File: src/rtl/hif_pkg.sv
// hif_pkg: shared types and constants for the host IO cycle arbiter.
//   hif_state_e     : arbiter FSM states
//   TGT_*           : one-hot target codes, bit order {mem, gra, crt, attr}
//   PORT_*          : even (index) address of each decoded VGA register pair
package hif_pkg;

  typedef enum logic [1:0] {
    StIdle,
    StIssue,
    StWait,
    StDone
  } hif_state_e;

  localparam logic [3:0] TGT_NONE = 4'b0000;
  localparam logic [3:0] TGT_ATTR = 4'b0001;
  localparam logic [3:0] TGT_CRT  = 4'b0010;
  localparam logic [3:0] TGT_GRA  = 4'b0100;
  localparam logic [3:0] TGT_MEM  = 4'b1000;

  localparam logic [15:0] PORT_ATTR      = 16'h03C0;
  localparam logic [15:0] PORT_MEM       = 16'h03C4;
  localparam logic [15:0] PORT_GRA       = 16'h03CE;
  localparam logic [15:0] PORT_CRT_MONO  = 16'h03B4;
  localparam logic [15:0] PORT_CRT_COLOR = 16'h03D4;

endpackage

File: src/rtl/hif_io_arb_if.sv
// hif_io_arb_if: host request, target handshake and arbiter status signals.
//   master : host / target side (drives request fields and target ready_n)
//   slave  : arbiter side (drives busy, target select, strobe, done, err)
interface hif_io_arb_if;

  logic        h_io_req;
  logic        h_io_rd;
  logic        h_io_16;
  logic [15:0] h_io_addr;
  logic        c_misc_io_sel;
  logic        a_ready_n;
  logic        c_ready_n;
  logic        g_ready_n;
  logic        m_ready_n;

  logic        h_io_busy;
  logic [3:0]  io_tgt_sel;
  logic        io_strobe;
  logic        io_rd;
  logic [15:0] io_byte_addr;
  logic        io_hi_byte;
  logic        h_io_done;
  logic        h_io_err;

  modport master (
    output h_io_req, h_io_rd, h_io_16, h_io_addr, c_misc_io_sel,
    output a_ready_n, c_ready_n, g_ready_n, m_ready_n,
    input  h_io_busy, io_tgt_sel, io_strobe, io_rd, io_byte_addr, io_hi_byte,
    input  h_io_done, h_io_err
  );

  modport slave (
    input  h_io_req, h_io_rd, h_io_16, h_io_addr, c_misc_io_sel,
    input  a_ready_n, c_ready_n, g_ready_n, m_ready_n,
    output h_io_busy, io_tgt_sel, io_strobe, io_rd, io_byte_addr, io_hi_byte,
    output h_io_done, h_io_err
  );

endinterface

File: src/rtl/hif_io_dec.sv
// hif_io_dec: combinational VGA IO port decoder.
//   addr_i        : byte address of the current sub-cycle
//   misc_io_sel_i : 1 = CRTC at 3Dx, 0 = CRTC at 3Bx
//   tgt_o         : one-hot target {mem, gra, crt, attr}, zero when unmapped
//   hit_o         : some target decoded
module hif_io_dec
  import hif_pkg::*;
(
  input  logic [15:0] addr_i,
  input  logic        misc_io_sel_i,
  output logic [3:0]  tgt_o,
  output logic        hit_o
);

  // Each target owns an index/data pair, so bit 0 is a don't-care.
  always_comb begin
    tgt_o = TGT_NONE;
    if (addr_i[15:1] == PORT_ATTR[15:1]) begin
      tgt_o = TGT_ATTR;
    end else if (addr_i[15:1] == PORT_GRA[15:1]) begin
      tgt_o = TGT_GRA;
    end else if (addr_i[15:1] == PORT_MEM[15:1]) begin
      tgt_o = TGT_MEM;
    end else if (misc_io_sel_i && (addr_i[15:1] == PORT_CRT_COLOR[15:1])) begin
      tgt_o = TGT_CRT;
    end else if (!misc_io_sel_i && (addr_i[15:1] == PORT_CRT_MONO[15:1])) begin
      tgt_o = TGT_CRT;
    end
    hit_o = |tgt_o;
  end

endmodule

File: src/rtl/hif_io_arb.sv
// hif_io_arb: host IO cycle arbiter/sequencer.
// Latches one host IO request, decodes it to a VGA target, strobes the target,
// waits for its ready_n and splits 16-bit cycles into low then high byte.
//   h_hclk  : clock, rising edge
//   h_reset : asynchronous active-high reset
//   bus     : hif_io_arb_if.slave (request in, target handshake, status out)
// Optional build macro HIF_IO_TIMEOUT_EN adds a WAIT-state watchdog that aborts
// after TIMEOUT_CYC cycles and flags h_io_err with h_io_done.
module hif_io_arb
  import hif_pkg::*;
#(
  parameter int unsigned TIMEOUT_CYC = 64
) (
  input logic         h_hclk,
  input logic         h_reset,
  hif_io_arb_if.slave bus
);

  if ((TIMEOUT_CYC < 2) || (TIMEOUT_CYC > 1024)) begin : g_bad_timeout
    $error("hif_io_arb: TIMEOUT_CYC must lie in 2..1024");
  end

  hif_state_e  state_q, state_d;
  logic        rd_q, rd_d;
  logic        is16_q, is16_d;
  logic [15:0] addr_q, addr_d;
  logic        hi_q, hi_d;
  logic [3:0]  tgt_q, tgt_d;

  logic [3:0]  dec_tgt;
  logic        dec_hit;
  logic        sel_ready;

`ifdef HIF_IO_TIMEOUT_EN
  localparam int unsigned CntW = $clog2(TIMEOUT_CYC);
  localparam logic [CntW-1:0] CntMax = CntW'(TIMEOUT_CYC - 1);
  logic [CntW-1:0] cnt_q, cnt_d;
  logic            err_q, err_d;
`endif

  // Decoder always sees the current byte address, so the high byte re-decodes.
  hif_io_dec u_dec (
    .addr_i        (addr_q),
    .misc_io_sel_i (bus.c_misc_io_sel),
    .tgt_o         (dec_tgt),
    .hit_o         (dec_hit)
  );

  // Only the selected target's ready is looked at; the others are masked off.
  assign sel_ready = |(tgt_q & ~{bus.m_ready_n, bus.g_ready_n, bus.c_ready_n, bus.a_ready_n});

  always_comb begin
    state_d = state_q;
    rd_d    = rd_q;
    is16_d  = is16_q;
    addr_d  = addr_q;
    hi_d    = hi_q;
    tgt_d   = tgt_q;
`ifdef HIF_IO_TIMEOUT_EN
    cnt_d   = cnt_q;
    err_d   = err_q;
`endif
    unique case (state_q)
      StIdle: begin
        if (bus.h_io_req) begin
          rd_d    = bus.h_io_rd;
          is16_d  = bus.h_io_16;
          addr_d  = bus.h_io_addr;
          hi_d    = 1'b0;
          state_d = StIssue;
`ifdef HIF_IO_TIMEOUT_EN
          err_d   = 1'b0;
`endif
        end
      end
      StIssue: begin
        if (dec_hit) begin
          tgt_d   = dec_tgt;
          state_d = StWait;
`ifdef HIF_IO_TIMEOUT_EN
          cnt_d   = '0;
`endif
        end else begin
          // Unmapped byte: no strobe, and any remaining half is skipped too.
          state_d = StDone;
        end
      end
      StWait: begin
        if (sel_ready) begin
          if (is16_q && !hi_q) begin
            hi_d    = 1'b1;
            addr_d  = addr_q + 16'd1;
            state_d = StIssue;
          end else begin
            state_d = StDone;
          end
        end
`ifdef HIF_IO_TIMEOUT_EN
        else if (cnt_q == CntMax) begin
          err_d   = 1'b1;
          state_d = StDone;
        end else begin
          cnt_d = cnt_q + 1'b1;
        end
`endif
      end
      StDone: begin
        state_d = StIdle;
      end
      default: begin
        state_d = StIdle;
      end
    endcase
  end

  always_ff @(posedge h_hclk or posedge h_reset) begin
    if (h_reset) begin
      state_q <= StIdle;
      rd_q    <= 1'b0;
      is16_q  <= 1'b0;
      addr_q  <= 16'h0000;
      hi_q    <= 1'b0;
      tgt_q   <= TGT_NONE;
`ifdef HIF_IO_TIMEOUT_EN
      cnt_q   <= '0;
      err_q   <= 1'b0;
`endif
    end else begin
      state_q <= state_d;
      rd_q    <= rd_d;
      is16_q  <= is16_d;
      addr_q  <= addr_d;
      hi_q    <= hi_d;
      tgt_q   <= tgt_d;
`ifdef HIF_IO_TIMEOUT_EN
      cnt_q   <= cnt_d;
      err_q   <= err_d;
`endif
    end
  end

  always_comb begin
    bus.io_tgt_sel = TGT_NONE;
    if (state_q == StIssue) begin
      bus.io_tgt_sel = dec_tgt;
    end else if (state_q == StWait) begin
      bus.io_tgt_sel = tgt_q;
    end
    bus.io_strobe    = (state_q == StIssue) && dec_hit;
    bus.io_rd        = rd_q;
    bus.io_byte_addr = addr_q;
    bus.io_hi_byte   = hi_q;
    bus.h_io_busy    = (state_q != StIdle);
    bus.h_io_done    = (state_q == StDone);
`ifdef HIF_IO_TIMEOUT_EN
    bus.h_io_err     = (state_q == StDone) && err_q;
`else
    bus.h_io_err     = 1'b0;
`endif
  end

endmodule
File: src/flat_wrapper.sv
// flat-port wrapper written by rule: the top's interface ports become plain ports
module hif_io_arb_flat import hif_pkg::*;
#(
  parameter int unsigned TIMEOUT_CYC = 64
)
  (h_hclk, h_reset, bus_h_io_req, bus_h_io_rd, bus_h_io_16, bus_h_io_addr, bus_c_misc_io_sel, bus_a_ready_n, bus_c_ready_n, bus_g_ready_n, bus_m_ready_n, bus_h_io_busy, bus_io_tgt_sel, bus_io_strobe, bus_io_rd, bus_io_byte_addr, bus_io_hi_byte, bus_h_io_done, bus_h_io_err);
  hif_io_arb_if bus_i ();
  input logic h_hclk;
  input logic h_reset;
  input wire logic [$bits(bus_i.h_io_req)-1:0] bus_h_io_req;
  input wire logic [$bits(bus_i.h_io_rd)-1:0] bus_h_io_rd;
  input wire logic [$bits(bus_i.h_io_16)-1:0] bus_h_io_16;
  input wire logic [$bits(bus_i.h_io_addr)-1:0] bus_h_io_addr;
  input wire logic [$bits(bus_i.c_misc_io_sel)-1:0] bus_c_misc_io_sel;
  input wire logic [$bits(bus_i.a_ready_n)-1:0] bus_a_ready_n;
  input wire logic [$bits(bus_i.c_ready_n)-1:0] bus_c_ready_n;
  input wire logic [$bits(bus_i.g_ready_n)-1:0] bus_g_ready_n;
  input wire logic [$bits(bus_i.m_ready_n)-1:0] bus_m_ready_n;
  output wire logic [$bits(bus_i.h_io_busy)-1:0] bus_h_io_busy;
  output wire logic [$bits(bus_i.io_tgt_sel)-1:0] bus_io_tgt_sel;
  output wire logic [$bits(bus_i.io_strobe)-1:0] bus_io_strobe;
  output wire logic [$bits(bus_i.io_rd)-1:0] bus_io_rd;
  output wire logic [$bits(bus_i.io_byte_addr)-1:0] bus_io_byte_addr;
  output wire logic [$bits(bus_i.io_hi_byte)-1:0] bus_io_hi_byte;
  output wire logic [$bits(bus_i.h_io_done)-1:0] bus_h_io_done;
  output wire logic [$bits(bus_i.h_io_err)-1:0] bus_h_io_err;
  assign bus_i.h_io_req = bus_h_io_req;
  assign bus_i.h_io_rd = bus_h_io_rd;
  assign bus_i.h_io_16 = bus_h_io_16;
  assign bus_i.h_io_addr = bus_h_io_addr;
  assign bus_i.c_misc_io_sel = bus_c_misc_io_sel;
  assign bus_i.a_ready_n = bus_a_ready_n;
  assign bus_i.c_ready_n = bus_c_ready_n;
  assign bus_i.g_ready_n = bus_g_ready_n;
  assign bus_i.m_ready_n = bus_m_ready_n;
  assign bus_h_io_busy = bus_i.h_io_busy;
  assign bus_io_tgt_sel = bus_i.io_tgt_sel;
  assign bus_io_strobe = bus_i.io_strobe;
  assign bus_io_rd = bus_i.io_rd;
  assign bus_io_byte_addr = bus_i.io_byte_addr;
  assign bus_io_hi_byte = bus_i.io_hi_byte;
  assign bus_h_io_done = bus_i.h_io_done;
  assign bus_h_io_err = bus_i.h_io_err;
  hif_io_arb #(.TIMEOUT_CYC(TIMEOUT_CYC)) u_core (.h_hclk(h_hclk), .h_reset(h_reset), .bus(bus_i));
endmodule
File: config.mk
export PLATFORM = asap7
export DESIGN_NAME = hif_io_arb_flat
export DESIGN_NICKNAME = d
export VERILOG_FILES = /design/src/rtl/hif_pkg.sv /design/src/rtl/hif_io_arb_if.sv /design/src/rtl/hif_io_dec.sv /design/src/rtl/hif_io_arb.sv /design/src/flat_wrapper.sv
export SDC_FILE = /design/constraint.sdc
export NUM_CORES = 1
export LEC_CHECK = 0
export BUFFER_PORTS_ARGS = -buffer_cell BUFx2_ASAP7_75t_R
export CAP_MARGIN = 20
export CORE_MARGIN = 1.5
export CORE_UTILIZATION = 45
export CORNER = TC
export DETAILED_ROUTE_END_ITERATION = 12
export HOLD_SLACK_MARGIN = 3.0
export PLACE_DENSITY = 0.77
export SYNTH_ARGS = -nofsm -noshare
export SYNTH_HDL_FRONTEND = slang
export SYNTH_SLANG_ARGS = --single-unit
File: constraint.sdc
# times in ps, capacitances in fF
create_clock -name h_hclk -period 458 [get_ports h_hclk]
set_clock_uncertainty 5 [all_clocks]
set_input_delay 45.8 -clock h_hclk [delete_from_list [all_inputs] [get_ports h_hclk]]
set_output_delay 45.8 -clock h_hclk [all_outputs]
set_load 2 [all_outputs]
==> results.md, run 1 <==
- **TritonCTS Buffers** 3
- **proportion of power drawn by the clock network** 8.7%
- **start point of the critical path** u_core.bus.io_byte_addr[6]$_DFFE_PP0P_
- **most common cell after layout, fill and taps aside** BUFx2_ASAP7_75t_R
- **sum of M4 wire segment lengths after detailed routing** 85 um
- **highest-count cells in the layout ignoring fill and taps** BUFx2_ASAP7_75t_R (59), INVx1_ASAP7_75t_R (29), DFFASRHQNx1_ASAP7_75t_R (25), TIEHIx1_ASAP7_75t_R (25), AO21x1_ASAP7_75t_R (21)
- **destination of the worst register-to-register timing path** u_core.bus.io_byte_addr[4]$_DFFE_PP0P_
- **maximum ir drop on the vdd rail** 3150 uV
- **signed area change from the synthesized netlist to the final layout** 24.9%
- **final core area utilization** 57.8%
- **routed via count** 2217
- **count of H-tree levels built during CTS** 1
- **width of the chip** 10.5 um
- **kind of start point of the critical path** flip-flop
- **number of input and output port buffers inserted** 50
- **sequential cell fraction of total power** 33.8%
- **number of max-slew violations in the final report** 0
- **netlist area before placement** 25.2 um2
- **post-DR wirelength/cell** 1.91 um
- **number of buffers inserted for hold repair after clock tree synthesis** 3
- **Setup CP Type** flip-flop to output port
- **ratio of cells with drive above 1 in the final layout** 33.3%
- **combined global-route utilization of all metal layers** 6.54%
- **cell area power density** 13100 mW/mm2
- **combinational cell fraction of total power** 57.5%
- **Tightest Pin Transition** 226 ps
- **final wirelength** 606 um
- **count of pins on the block boundary** 52
- **internal power summed over all cells** 0.000222 W
- **uppermost metal layer occupied by signal nets** M5
- **worst setup slack after layout** 77.5 ps
- **worst path required time** 407 ps
- **largest fanout of any net on the critical path** 6
- **achievable frequency** 2630 MHz
- **Fin Setup TNS** 0 ps
- **TritonRoute pass-1 iters** 3
- **number of warnings issued by yosys** 1
- **pin count of the biggest net entering global routing** 26
- **total count of hold-check failures in the final report** 0
- **leakage power figure** 20.8 nW
- **post-layout min period** 380 ps
- **TritonCTS clock tree** done
- **switching share of total power** 46.1%
- **slew margin rel.** 29.3%
- **Seq/Total Area, Yosys** 37.7%
- **max-capacitance violation count** 0
- **worst hold-check path type** input port to flip-flop
- **run status** finished, final reports clean
- **antenna-violating nets left** 0
- **total number of clock tree sinks** 25
- **remaining design rule violation count** 0
- **site row count** 27
- **Clock transition at path regs** 42 ps
- **total power** 0.000413 W
- **DRT iter0 DRCs** 40
- **depth of the worst hold-timing path** 3
- **Final setup violation count** 0
- **PostCTS Resize Cnt** 0
- **count of antenna diodes in the layout** 0
- **R2R setup slack** 107 ps
- **net count of the finished layout** 291
- **hpwl dp** 464 um
- **worst r2r path cells** 5
- **setup slack after placement** 119 ps
- **Core ar.** 54.3 um2
- **initial core utilization** 46.3%
- **worst hold-check slack** 6.92 ps
- **endpoint type of the worst setup path** output port
- **overall overflow remaining after global route** 0
- **worst endpoint data arrival time** 330 ps
- **beginning of the worst hold path** bus_h_io_addr[12]
- **cell chosen for the clock root** BUFx2_ASAP7_75t_R
- **total of flip-flops plus latches after synthesis** 25
- **switching power** 0.000190 W
- **mean post-synth cell area** 0.132 um2
- **unrepaired setup endpoints after global routing** false
- **M3 wire length** 266 um
- **gate count of the mapped netlist** 190
- **CTS max path bufs** 2
- **post-route M2 wirelength** 224 um
- **final estimated routing congestion in global placement** 0.526
- **layout filler cell count** 306
- **die height** 10.5 um
- **number of vias per cell** 6.97
- **via count of the first global-routing pass** 1884
- **wire length of the first global-routing pass** 936 um
- **library cells used by synthesis** 36
- **Post-CTS Setup Inserts** 0
- **clock insertion delay at the later pin of the skew report** 51 ps
- **share of the clock period used by the worst path after layout** 83.1%
- **launch instance of the worst register-to-register path** u_core.state_q[1]$_DFFE_PP0P_
- **Primary FF master, synth** DFFASRHQNx1_ASAP7_75t_R
- **Hold Crit Endpoint** u_core.bus.io_byte_addr[12]$_DFFE_PP0P_
- **Total Die Area** 110 um2
- **share of async-settable or async-resettable flops after synthesis** 100%
state kept, by name (all words and copies together), names as in the netlist:
name / cells
u_core.state_q: 2
u_core.tgt_q: 4
u_core.bus.io_rd: 1
u_core.is16_q: 1
u_core.bus.io_byte_addr: 16
u_core.bus.io_hi_byte: 1
layer usage:
layer | vias to the layer above | GRT usage (%)
M2 | 1182 | 15.6
M4 | 36 | 2.88
M6 | 0 | 0
M5 | 0 | 2.27
M1 | 812 | -
M7 | - | 0
M3 | 187 | 11.4
cells by family (layout without fill, tap and decap cells):
group / Yosys count / after routing / synth area share (%)
AOI/OAI and AO/OA: 64 / 64 / 30.2
and+or+nand+nor: 60 / 60 / 23.2
buffers and inverters: 39 / 89 / 8.52
DFF: 25 / 25 / 37.7
other: 2 / 26 / 0.348
worst max-delay path: stages, from the launching register on:
cell	delay, ps
DFFASRHQNx1_ASAP7_75t_R	87
INVx1_ASAP7_75t_R	33
AND5x1_ASAP7_75t_R	47
AND2x2_ASAP7_75t_R	29
AND4x1_ASAP7_75t_R	35
AO22x1_ASAP7_75t_R	25
BUFx2_ASAP7_75t_R	21
through the flow:
step	std cells	cell area (um2)
after global routing	318	31.4
after global placement	308	30.5
after detailed placement	308	30.5
final	318	31.4
after CTS	315	31.2
after floorplan	214	26.2
cell usage after synthesis (5+ instances only):
cell type / number / area, um2
NAND2x1_ASAP7_75t_R: 10 / 0.875
INVx1_ASAP7_75t_R: 29 / 1.27
AND2x2_ASAP7_75t_R: 6 / 0.525
OR3x1_ASAP7_75t_R: 7 / 0.612
AND4x1_ASAP7_75t_R: 7 / 0.714
OA21x2_ASAP7_75t_R: 6 / 0.612
AO21x1_ASAP7_75t_R: 21 / 1.84
OR2x2_ASAP7_75t_R: 5 / 0.437
OR4x1_ASAP7_75t_R: 6 / 0.612
BUFx2_ASAP7_75t_R: 6 / 0.437
OAI21x1_ASAP7_75t_R: 5 / 0.583
NOR2x1_ASAP7_75t_R: 5 / 0.437
AND3x1_ASAP7_75t_R: 6 / 0.525
DFFASRHQNx1_ASAP7_75t_R: 25 / 9.48
worst max-delay path by stage:
stage	to	cells after the start
floorplan	u_core.bus.io_byte_addr[15]$_DFFE_PP0P_	6
global placement	u_core.bus.io_byte_addr[4]$_DFFE_PP0P_	5
detailed placement	u_core.bus.io_byte_addr[4]$_DFFE_PP0P_	5
CTS	bus_io_tgt_sel[3]	6
global route	bus_io_tgt_sel[3]	6
finish	bus_io_tgt_sel[3]	6
layout make-up:
| class | count | area (um2) | share of cell area, % |
|---|---|---|---|
| multi-input cells | 124 | 13.4 | 42.8 |
| flip-flops and latches | 25 | 9.48 | 30.2 |
| repair buffers | 56 | 4.08 | 13.0 |
| well taps | 54 | 1.57 | 5.01 |
| inverters | 29 | 1.27 | 4.04 |
| tie cells | 26 | 1.14 | 3.62 |
| clock buffers | 4 | 0.423 | 1.35 |
power groups by stage:
stage,Sequential [W],Combinational [W],Clock [W]
2_1_floorplan,0.000126,0.000206,0
3_3_place_gp,0.000141,0.000235,0
3_5_place_dp,0.000141,0.000236,0
4_1_cts,0.000139,0.000237,0.0000368
5_1_grt,0.000142,0.000248,0.0000394
6_report,0.000140,0.000237,0.0000357
(Power assumes the default switching activity.)
==> inputs of run 2 (changes only) <==
Settings changed: PLACE_DENSITY 0.77 to 0.79.
Clock period 458 ps to 320 ps, I/O delays scaled along.
==> run 2 against run 1 <==
The run now ends with setup timing unresolved. Sequential cell count stayed put. Non-clock buffer count rose by 27. Clock-buffer cell count unchanged. Critical endpoint unchanged. Highest routed layer unchanged.
==> results.md, run 2 (same netlist as run 1, synthesis figures left out) <==
- **run status** finished, violations left
- **violations in the final reports** setup timing
- **Fin Setup TNS** -69.5 ps
- **layout filler cell count** 320
- **max-capacitance violation count** 0
- **setup slack after placement** 26.9 ps
- **worst setup slack after layout** -23.2 ps
- **highest-count cells in the layout ignoring fill and taps** BUFx2_ASAP7_75t_R (63), INVx1_ASAP7_75t_R (29), DFFASRHQNx1_ASAP7_75t_R (25), TIEHIx1_ASAP7_75t_R (25), BUFx3_ASAP7_75t_R (22)
- **cell area power density** 19100 mW/mm2
- **CTS max path bufs** 2
- **number of flip-flops under the largest register name** 16
- **wire length of the first global-routing pass** 1030 um
- **Core ar.** 54.3 um2
- **initial core utilization** 46.3%
- **final estimated routing congestion in global placement** 0.540
- **signed area change from the synthesized netlist to the final layout** 35.2%
- **largest fanout of any net on the critical path** 5
- **total count of hold-check failures in the final report** 0
- **delay of the slowest cell on the worst path** 75 ps
- **combined global-route utilization of all metal layers** 7.12%
- **cell chosen for the clock root** BUFx2_ASAP7_75t_R
- **total number of clock tree sinks** 25
- **achievable frequency** 2910 MHz
- **TritonCTS clock tree** done
- **area taken by multi-input logic gates** 13.7 um2
- **Clock transition at path regs** 46 ps
- **worst path required time** 283 ps
- **share of the clock period used by the worst path after layout** 107%
- **count of H-tree levels built during CTS** 1
- **site row count** 27
- **remaining design rule violation count** 0
- **number of input and output port buffers inserted** 50
- **most common cell after layout, fill and taps aside** BUFx2_ASAP7_75t_R
- **via count of the first global-routing pass** 2161
- **antenna-violating nets left** 0
- **slew margin rel.** 30.9%
- **Total Die Area** 110 um2
- **TritonCTS Buffers** 3
- **kind of start point of the critical path** flip-flop
- **unrepaired setup endpoints after global routing** true
- **number of vias per cell** 6.61
- **FF/Latch Area** 9.48 um2
- **maximum ir drop on the vdd rail** 3850 uV
- **hpwl dp** 493 um
- **width of the chip** 10.5 um
- **Final setup violation count** 5
- **ratio of cells with drive above 1 in the final layout** 40.9%
- **final wirelength** 643 um
- **Tightest Pin Transition** 221 ps
- **pin count of the biggest net entering global routing** 26
- **net count of the finished layout** 318
- **overall overflow remaining after global route** 0
- **endpoint type of the worst setup path** output port
- **post-DR wirelength/cell** 1.86 um
- **leakage power figure** 24.4 nW
- **worst-path cell with the longest stage delay** DFFASRHQNx1_ASAP7_75t_R
- **count of antenna diodes in the layout** 0
- **number of max-slew violations in the final report** 0
- **count of pins on the block boundary** 52
- **Cell Chain, Critical Path** AND4x1 -> AND4x2 -> AND2x4 -> AND4x1 -> AO22x1 -> BUFx3
- **clock insertion delay at the later pin of the skew report** 52 ps
- **worst hold-check path type** input port to flip-flop
- **TritonRoute pass-1 iters** 3
- **worst endpoint data arrival time** 306 ps
- **DRT iter0 DRCs** 43
- **Setup CP Type** flip-flop to output port
- **die height** 10.5 um
- **post-layout min period** 343 ps
- **crit-path most repeated cell** AND4x1_ASAP7_75t_R
- **routed via count** 2281
[run 2: cell types whose count changed in the layout (fill, tap and decap cells not counted), moves of 3 or more]
cell	change
BUFx2_ASAP7_75t_R	+4
NAND2x1_ASAP7_75t_R	-3
BUFx3_ASAP7_75t_R	+22
NAND2x2_ASAP7_75t_R	+3
[run 2: final timing paths]
check / from / endpoint / slack (ps) / depth (start not counted)
worst max register to register: u_core.state_q[0]$_DFFE_PP0P_ / u_core.bus.io_byte_addr[12]$_DFFE_PP0P_ / 22 / 7
worst max-delay path: u_core.bus.io_byte_addr[14]$_DFFE_PP0P_ / bus_io_tgt_sel[3] / -23 / 6
worst min-delay path: bus_h_io_addr[9] / u_core.bus.io_byte_addr[9]$_DFFE_PP0P_ / 3 / 3
worst min register to register: u_core.tgt_q[1]$_DFFE_PP0P_ / u_core.tgt_q[1]$_DFFE_PP0P_ / 56 / 1
max in group asynchronous: h_reset / u_core.bus.io_rd$_DFFE_PP0P_ / 248 / 2
min in group asynchronous: h_reset / u_core.bus.io_byte_addr[6]$_DFFE_PP0P_ / 24 / 2
[run 2: metrics by stage]
step | instance area (um2) | util (%) | hold WS [ps] | instances | power (W)
after global routing | 34.0 | 62.6 | 3.09 | 345 | 0.000674
after detailed placement | 31.7 | 58.4 | 52.8 | 321 | 0.000578
after CTS | 33.9 | 62.3 | 3.09 | 343 | 0.000648
after floorplan | 26.2 | - | 33.3 | 214 | 0.000474
after global placement | 31.7 | 58.4 | 52.3 | 321 | 0.000574
final | 34.0 | 62.6 | 3.02 | 345 | 0.000648
[run 2: layer usage]
metal  vias to the layer above  track usage [%]  wire length, um
M7                           -                0                0
M6                           0                0                0
M5                           0             2.23               33
M4                          34             2.01               73
M3                         171             14.0              305
M2                        1210             16.3              231
M1                         866                -                -
[run 2: cell type report]
class	instances	area share (%)
well taps	54	4.63
multi-input cells	124	40.2
tie cells	26	3.34
repair buffers	83	18.9
flip-flops and latches	25	27.9
clock buffers	4	1.24
inverters	29	3.73
[run 2: report_power, final]
group / switching [W] / total [W] / internal [W]
Combinational: 0.000231 / 0.000425 / 0.000193
Clock: 0.0000299 / 0.0000528 / 0.0000229
Sequential: 0.0000277 / 0.000171 / 0.000143
Total: 0.000289 / 0.000648 / 0.000359
[run 2: critical path: cells and delay by family (launching register included)]
family,cells,cell delay [ps]
flip-flops,1,75
buffers and inverters,1,19
AO/OA/AOI/OAI,1,27
AND/OR/NAND/NOR,4,133
[run 2: repair_timing]
item | 4_1_cts | 5_1_grt
pin swaps | 5 | 0
setup buffers | 6 | 0
gates resized for setup | 9 | 0
endpoints found under the setup margin | 5 | 5
hold endpoints to repair | 12 | 2
hold buffers | 12 | 2
==> inputs of run 3 (changes only) <==
Settings changed: ABC_AREA from default to 1, PLACE_DENSITY 0.79 to 0.78.
==> run 3 against run 2 <==
The flow still finishes with violations (setup timing). Area after synthesis grew 14%. Wire length decreased by 2.6%. Register-to-register slack worse by 13 ps. Critical path depth is 2 higher. Setup slack gained 19 ps. Die area is 10% higher. Highest routed layer unchanged.
==> results.md, run 3 <==
- **R2R setup slack** 9 ps
- **netlist area before placement** 28.7 um2
- **Seq/Total Area, Yosys** 33.0%
- **highest-count cells in the layout ignoring fill and taps** BUFx2_ASAP7_75t_R (62), BUFx3_ASAP7_75t_R (32), NOR2x1_ASAP7_75t_R (28), INVx1_ASAP7_75t_R (27)
- **Core ar.** 62.2 um2
- **die height** 11.0 um
- **pin count of the biggest net entering global routing** 26
- **FF/Latch Area** 9.48 um2
- **gate count of the mapped netlist** 230
- **worst hold-check path type** input port to flip-flop
- **worst path required time** 283 ps
- **antenna-violating nets left** 0
- **Setup CP Type** flip-flop to output port
- **Clock transition at path regs** 44 ps
- **kind of start point of the critical path** flip-flop
- **wire length of the first global-routing pass** 1040 um
- **area taken by multi-input logic gates** 17.2 um2
- **post-synth top area share** 33.0%
- **total of flip-flops plus latches after synthesis** 25
- **mean post-synth cell area** 0.125 um2
- **total number of clock tree sinks** 25
- **max-capacitance violation count** 0
- **width of the chip** 11.0 um
- **switching power** 0.000325 W
- **most common cell after layout, fill and taps aside** BUFx2_ASAP7_75t_R
- **site row count** 29
- **count of antenna diodes in the layout** 0
- **Primary FF master, synth** DFFASRHQNx1_ASAP7_75t_R
- **count of pins on the block boundary** 52
- **endpoint type of the worst setup path** output port
- **via count of the first global-routing pass** 2250
- **layout filler cell count** 368
- **final wirelength** 626 um
- **Total Die Area** 121 um2
- **number of max-slew violations in the final report** 0
- **switching share of total power** 47.2%
- **proportion of power drawn by the clock network** 7.5%
- **DRT iter0 DRCs** 38
- **TritonCTS Buffers** 3
- **top post-synthesis cells by area** DFFASRHQNx1_ASAP7_75t_R (33%), OAI21x1_ASAP7_75t_R (9.3%), NOR2x1_ASAP7_75t_R (9.1%)
- **Hold Crit Endpoint** u_core.bus.io_byte_addr[1]$_DFFE_PP0P_
- **Tightest Pin Transition** 221 ps
- **Placed Instance Area** 35.1 um2
- **library cells used by synthesis** 27
- **worst hold-check slack** 3.32 ps
- **library cell with the largest summed area after synthesis** DFFASRHQNx1_ASAP7_75t_R
- **count of H-tree levels built during CTS** 1
- **maximum ir drop on the vdd rail** 3720 uV
- **internal power summed over all cells** 0.000364 W
- **CTS max path bufs** 2
- **launch instance of the worst register-to-register path** u_core.state_q[1]$_DFFE_PP0P_
- **net count of the finished layout** 369
- **achievable frequency** 3080 MHz
- **ratio of cells with drive above 1 in the final layout** 38.9%
- **run status** finished, violations left
- **beginning of the worst hold path** bus_h_io_addr[1]
- **TritonCTS clock tree** done
- **post-layout min period** 324 ps
- **cell chosen for the clock root** BUFx2_ASAP7_75t_R
- **combined global-route utilization of all metal layers** 6.37%
- **final non-filler cell area** 38.7 um2
- **final estimated routing congestion in global placement** 0.558
- **violations in the final reports** setup timing
- **share of the clock period used by the worst path after layout** 101%
- **worst setup slack after layout** -4.27 ps
- **hpwl dp** 482 um
- **destination of the worst register-to-register timing path** u_core.bus.io_byte_addr[7]$_DFFE_PP0P_
- **worst r2r path cells** 8
- **cell types with the highest counts after synthesis** NOR2x1_ASAP7_75t_R (30), INVx1_ASAP7_75t_R (29), NAND2x1_ASAP7_75t_R (26)
- **combinational cell fraction of total power** 67.6%
- **share of async-settable or async-resettable flops after synthesis** 100%
- **post-DR wirelength/cell** 1.57 um
- **number of flip-flops under the largest register name** 16
- **signed area change from the synthesized netlist to the final layout** 34.8%
- **number of warnings issued by yosys** 1
- **clock insertion delay at the later pin of the skew report** 51 ps
- **overall overflow remaining after global route** 0
- **worst endpoint data arrival time** 287 ps
- **TritonRoute pass-1 iters** 3
- **remaining design rule violation count** 0
- **largest fanout of any net on the critical path** 4
- **cell area power density** 17800 mW/mm2
- **depth of the worst hold-timing path** 4
- **routed via count** 2332
- **slew margin rel.** 31.0%
- **sequential cell fraction of total power** 24.9%
- **initial core utilization** 46.2%
- **most common cell in the netlist** NOR2x1_ASAP7_75t_R
- **unrepaired setup endpoints after global routing** true
- **number of input and output port buffers inserted** 50
- **Final setup violation count** 3
- **total count of hold-check failures in the final report** 0
- **number of vias per cell** 5.83
- **leakage power figure** 28.5 nW
## run 3: cell count changes after synthesis, moves of 9 or more
cell,previous run,this run
AND2x2_ASAP7_75t_R,6,15
OAI21x1_ASAP7_75t_R,5,23
AOI21x1_ASAP7_75t_R,3,12
NOR2x1_ASAP7_75t_R,5,30
NAND2x1_ASAP7_75t_R,10,26
## run 3: repair_timing
item | in CTS | in global routing
setup buffers | 15 | 7
endpoints found under the hold margin | 12 | 0
endpoints found under the setup margin | 5 | 5
gates resized for setup | 7 | 3
pin swaps | 5 | 2
hold buffers | 12 | 0
## run 3: final cells by class
type,count,share of cell area (%)
Multi-Input combinational cell,160,44.4
Inverter,36,4.44
Timing Repair Buffer,91,18.3
Tap cell,58,4.37
Clock buffer,4,1.09
Sequential cell,25,24.5
Tie cell,26,2.94
## run 3: per-stage QoR
| step | instances | setup TNS [ps] | total power, W | setup WS (ps) | util (%) |
|---|---|---|---|---|---|
| after global routing | 400 | -42.3 | 0.000719 | -14.1 | 62.3 |
| after floorplan | 254 | 0 | 0.000495 | 43.9 | - |
| final | 400 | -9.01 | 0.000689 | -4.27 | 62.3 |
| after global placement | 362 | 0 | 0.000574 | 28.1 | 56.4 |
| after detailed placement | 362 | 0 | 0.000578 | 20.2 | 56.4 |
| after CTS | 393 | -13.3 | 0.000670 | -5.62 | 61.0 |
## run 3: power by group through the flow
stage	Sequential, W	Clock (W)	Combinational [W]
finish	0.000171	0.0000519	0.000466
global route	0.000174	0.0000546	0.000490
CTS	0.000173	0.0000529	0.000445
detailed placement	0.000185	0	0.000392
global placement	0.000185	0	0.000389
floorplan	0.000180	0	0.000316
## run 3: kinds of logic after synthesis
| group | count (synthesis) | synth area share [%] |
|---|---|---|
| other cells | 2 | 0.304 |
| compound gates | 59 | 22.9 |
| buf+inv | 43 | 8.22 |
| xor+xnor | 5 | 2.79 |
| simple gates | 96 | 32.8 |
| flops | 25 | 33.0 |
## run 3: worst max-delay path by stage
stage / start / endpoint / slack, ps / cells after the start
6_report: u_core.bus.io_byte_addr[8]$_DFFE_PP0P_ / bus_io_tgt_sel[0] / -4 / 8
2_1_floorplan: u_core.state_q[1]$_DFFE_PP0P_ / u_core.bus.io_byte_addr[10]$_DFFE_PP0P_ / 44 / 8
3_5_place_dp: u_core.state_q[0]$_DFFE_PP0P_ / u_core.bus.io_byte_addr[1]$_DFFE_PP0P_ / 20 / 8
5_1_grt: u_core.bus.io_byte_addr[8]$_DFFE_PP0P_ / bus_io_tgt_sel[0] / -14 / 8
3_3_place_gp: u_core.state_q[0]$_DFFE_PP0P_ / u_core.bus.io_byte_addr[7]$_DFFE_PP0P_ / 28 / 8
4_1_cts: u_core.bus.io_byte_addr[8]$_DFFE_PP0P_ / bus_io_tgt_sel[3] / -6 / 8
## run 3: per-layer routing
metal	wire [um]	part of all wire [%]	vias to the layer above	track usage, %
M1	-	-	933	-
M6	0	0	0	0
M7	0	0	-	0
M3	313	50	126	13.0
M5	22	3.5	0	1.60
M4	61	9.7	27	2.27
M2	228	36	1246	14.0
## run 3: worst max-delay path: stages, from the launching register on
cell and delay (ps):
DFFASRHQNx1_ASAP7_75t_R 82, NOR2x1_ASAP7_75t_R 26, BUFx3_ASAP7_75t_R 25, NAND2x2_ASAP7_75t_R 8
NOR3x1_ASAP7_75t_R 12, NAND2x1_ASAP7_75t_R 17, OR3x1_ASAP7_75t_R 33, OAI21x1_ASAP7_75t_R 13
BUFx3_ASAP7_75t_R 20
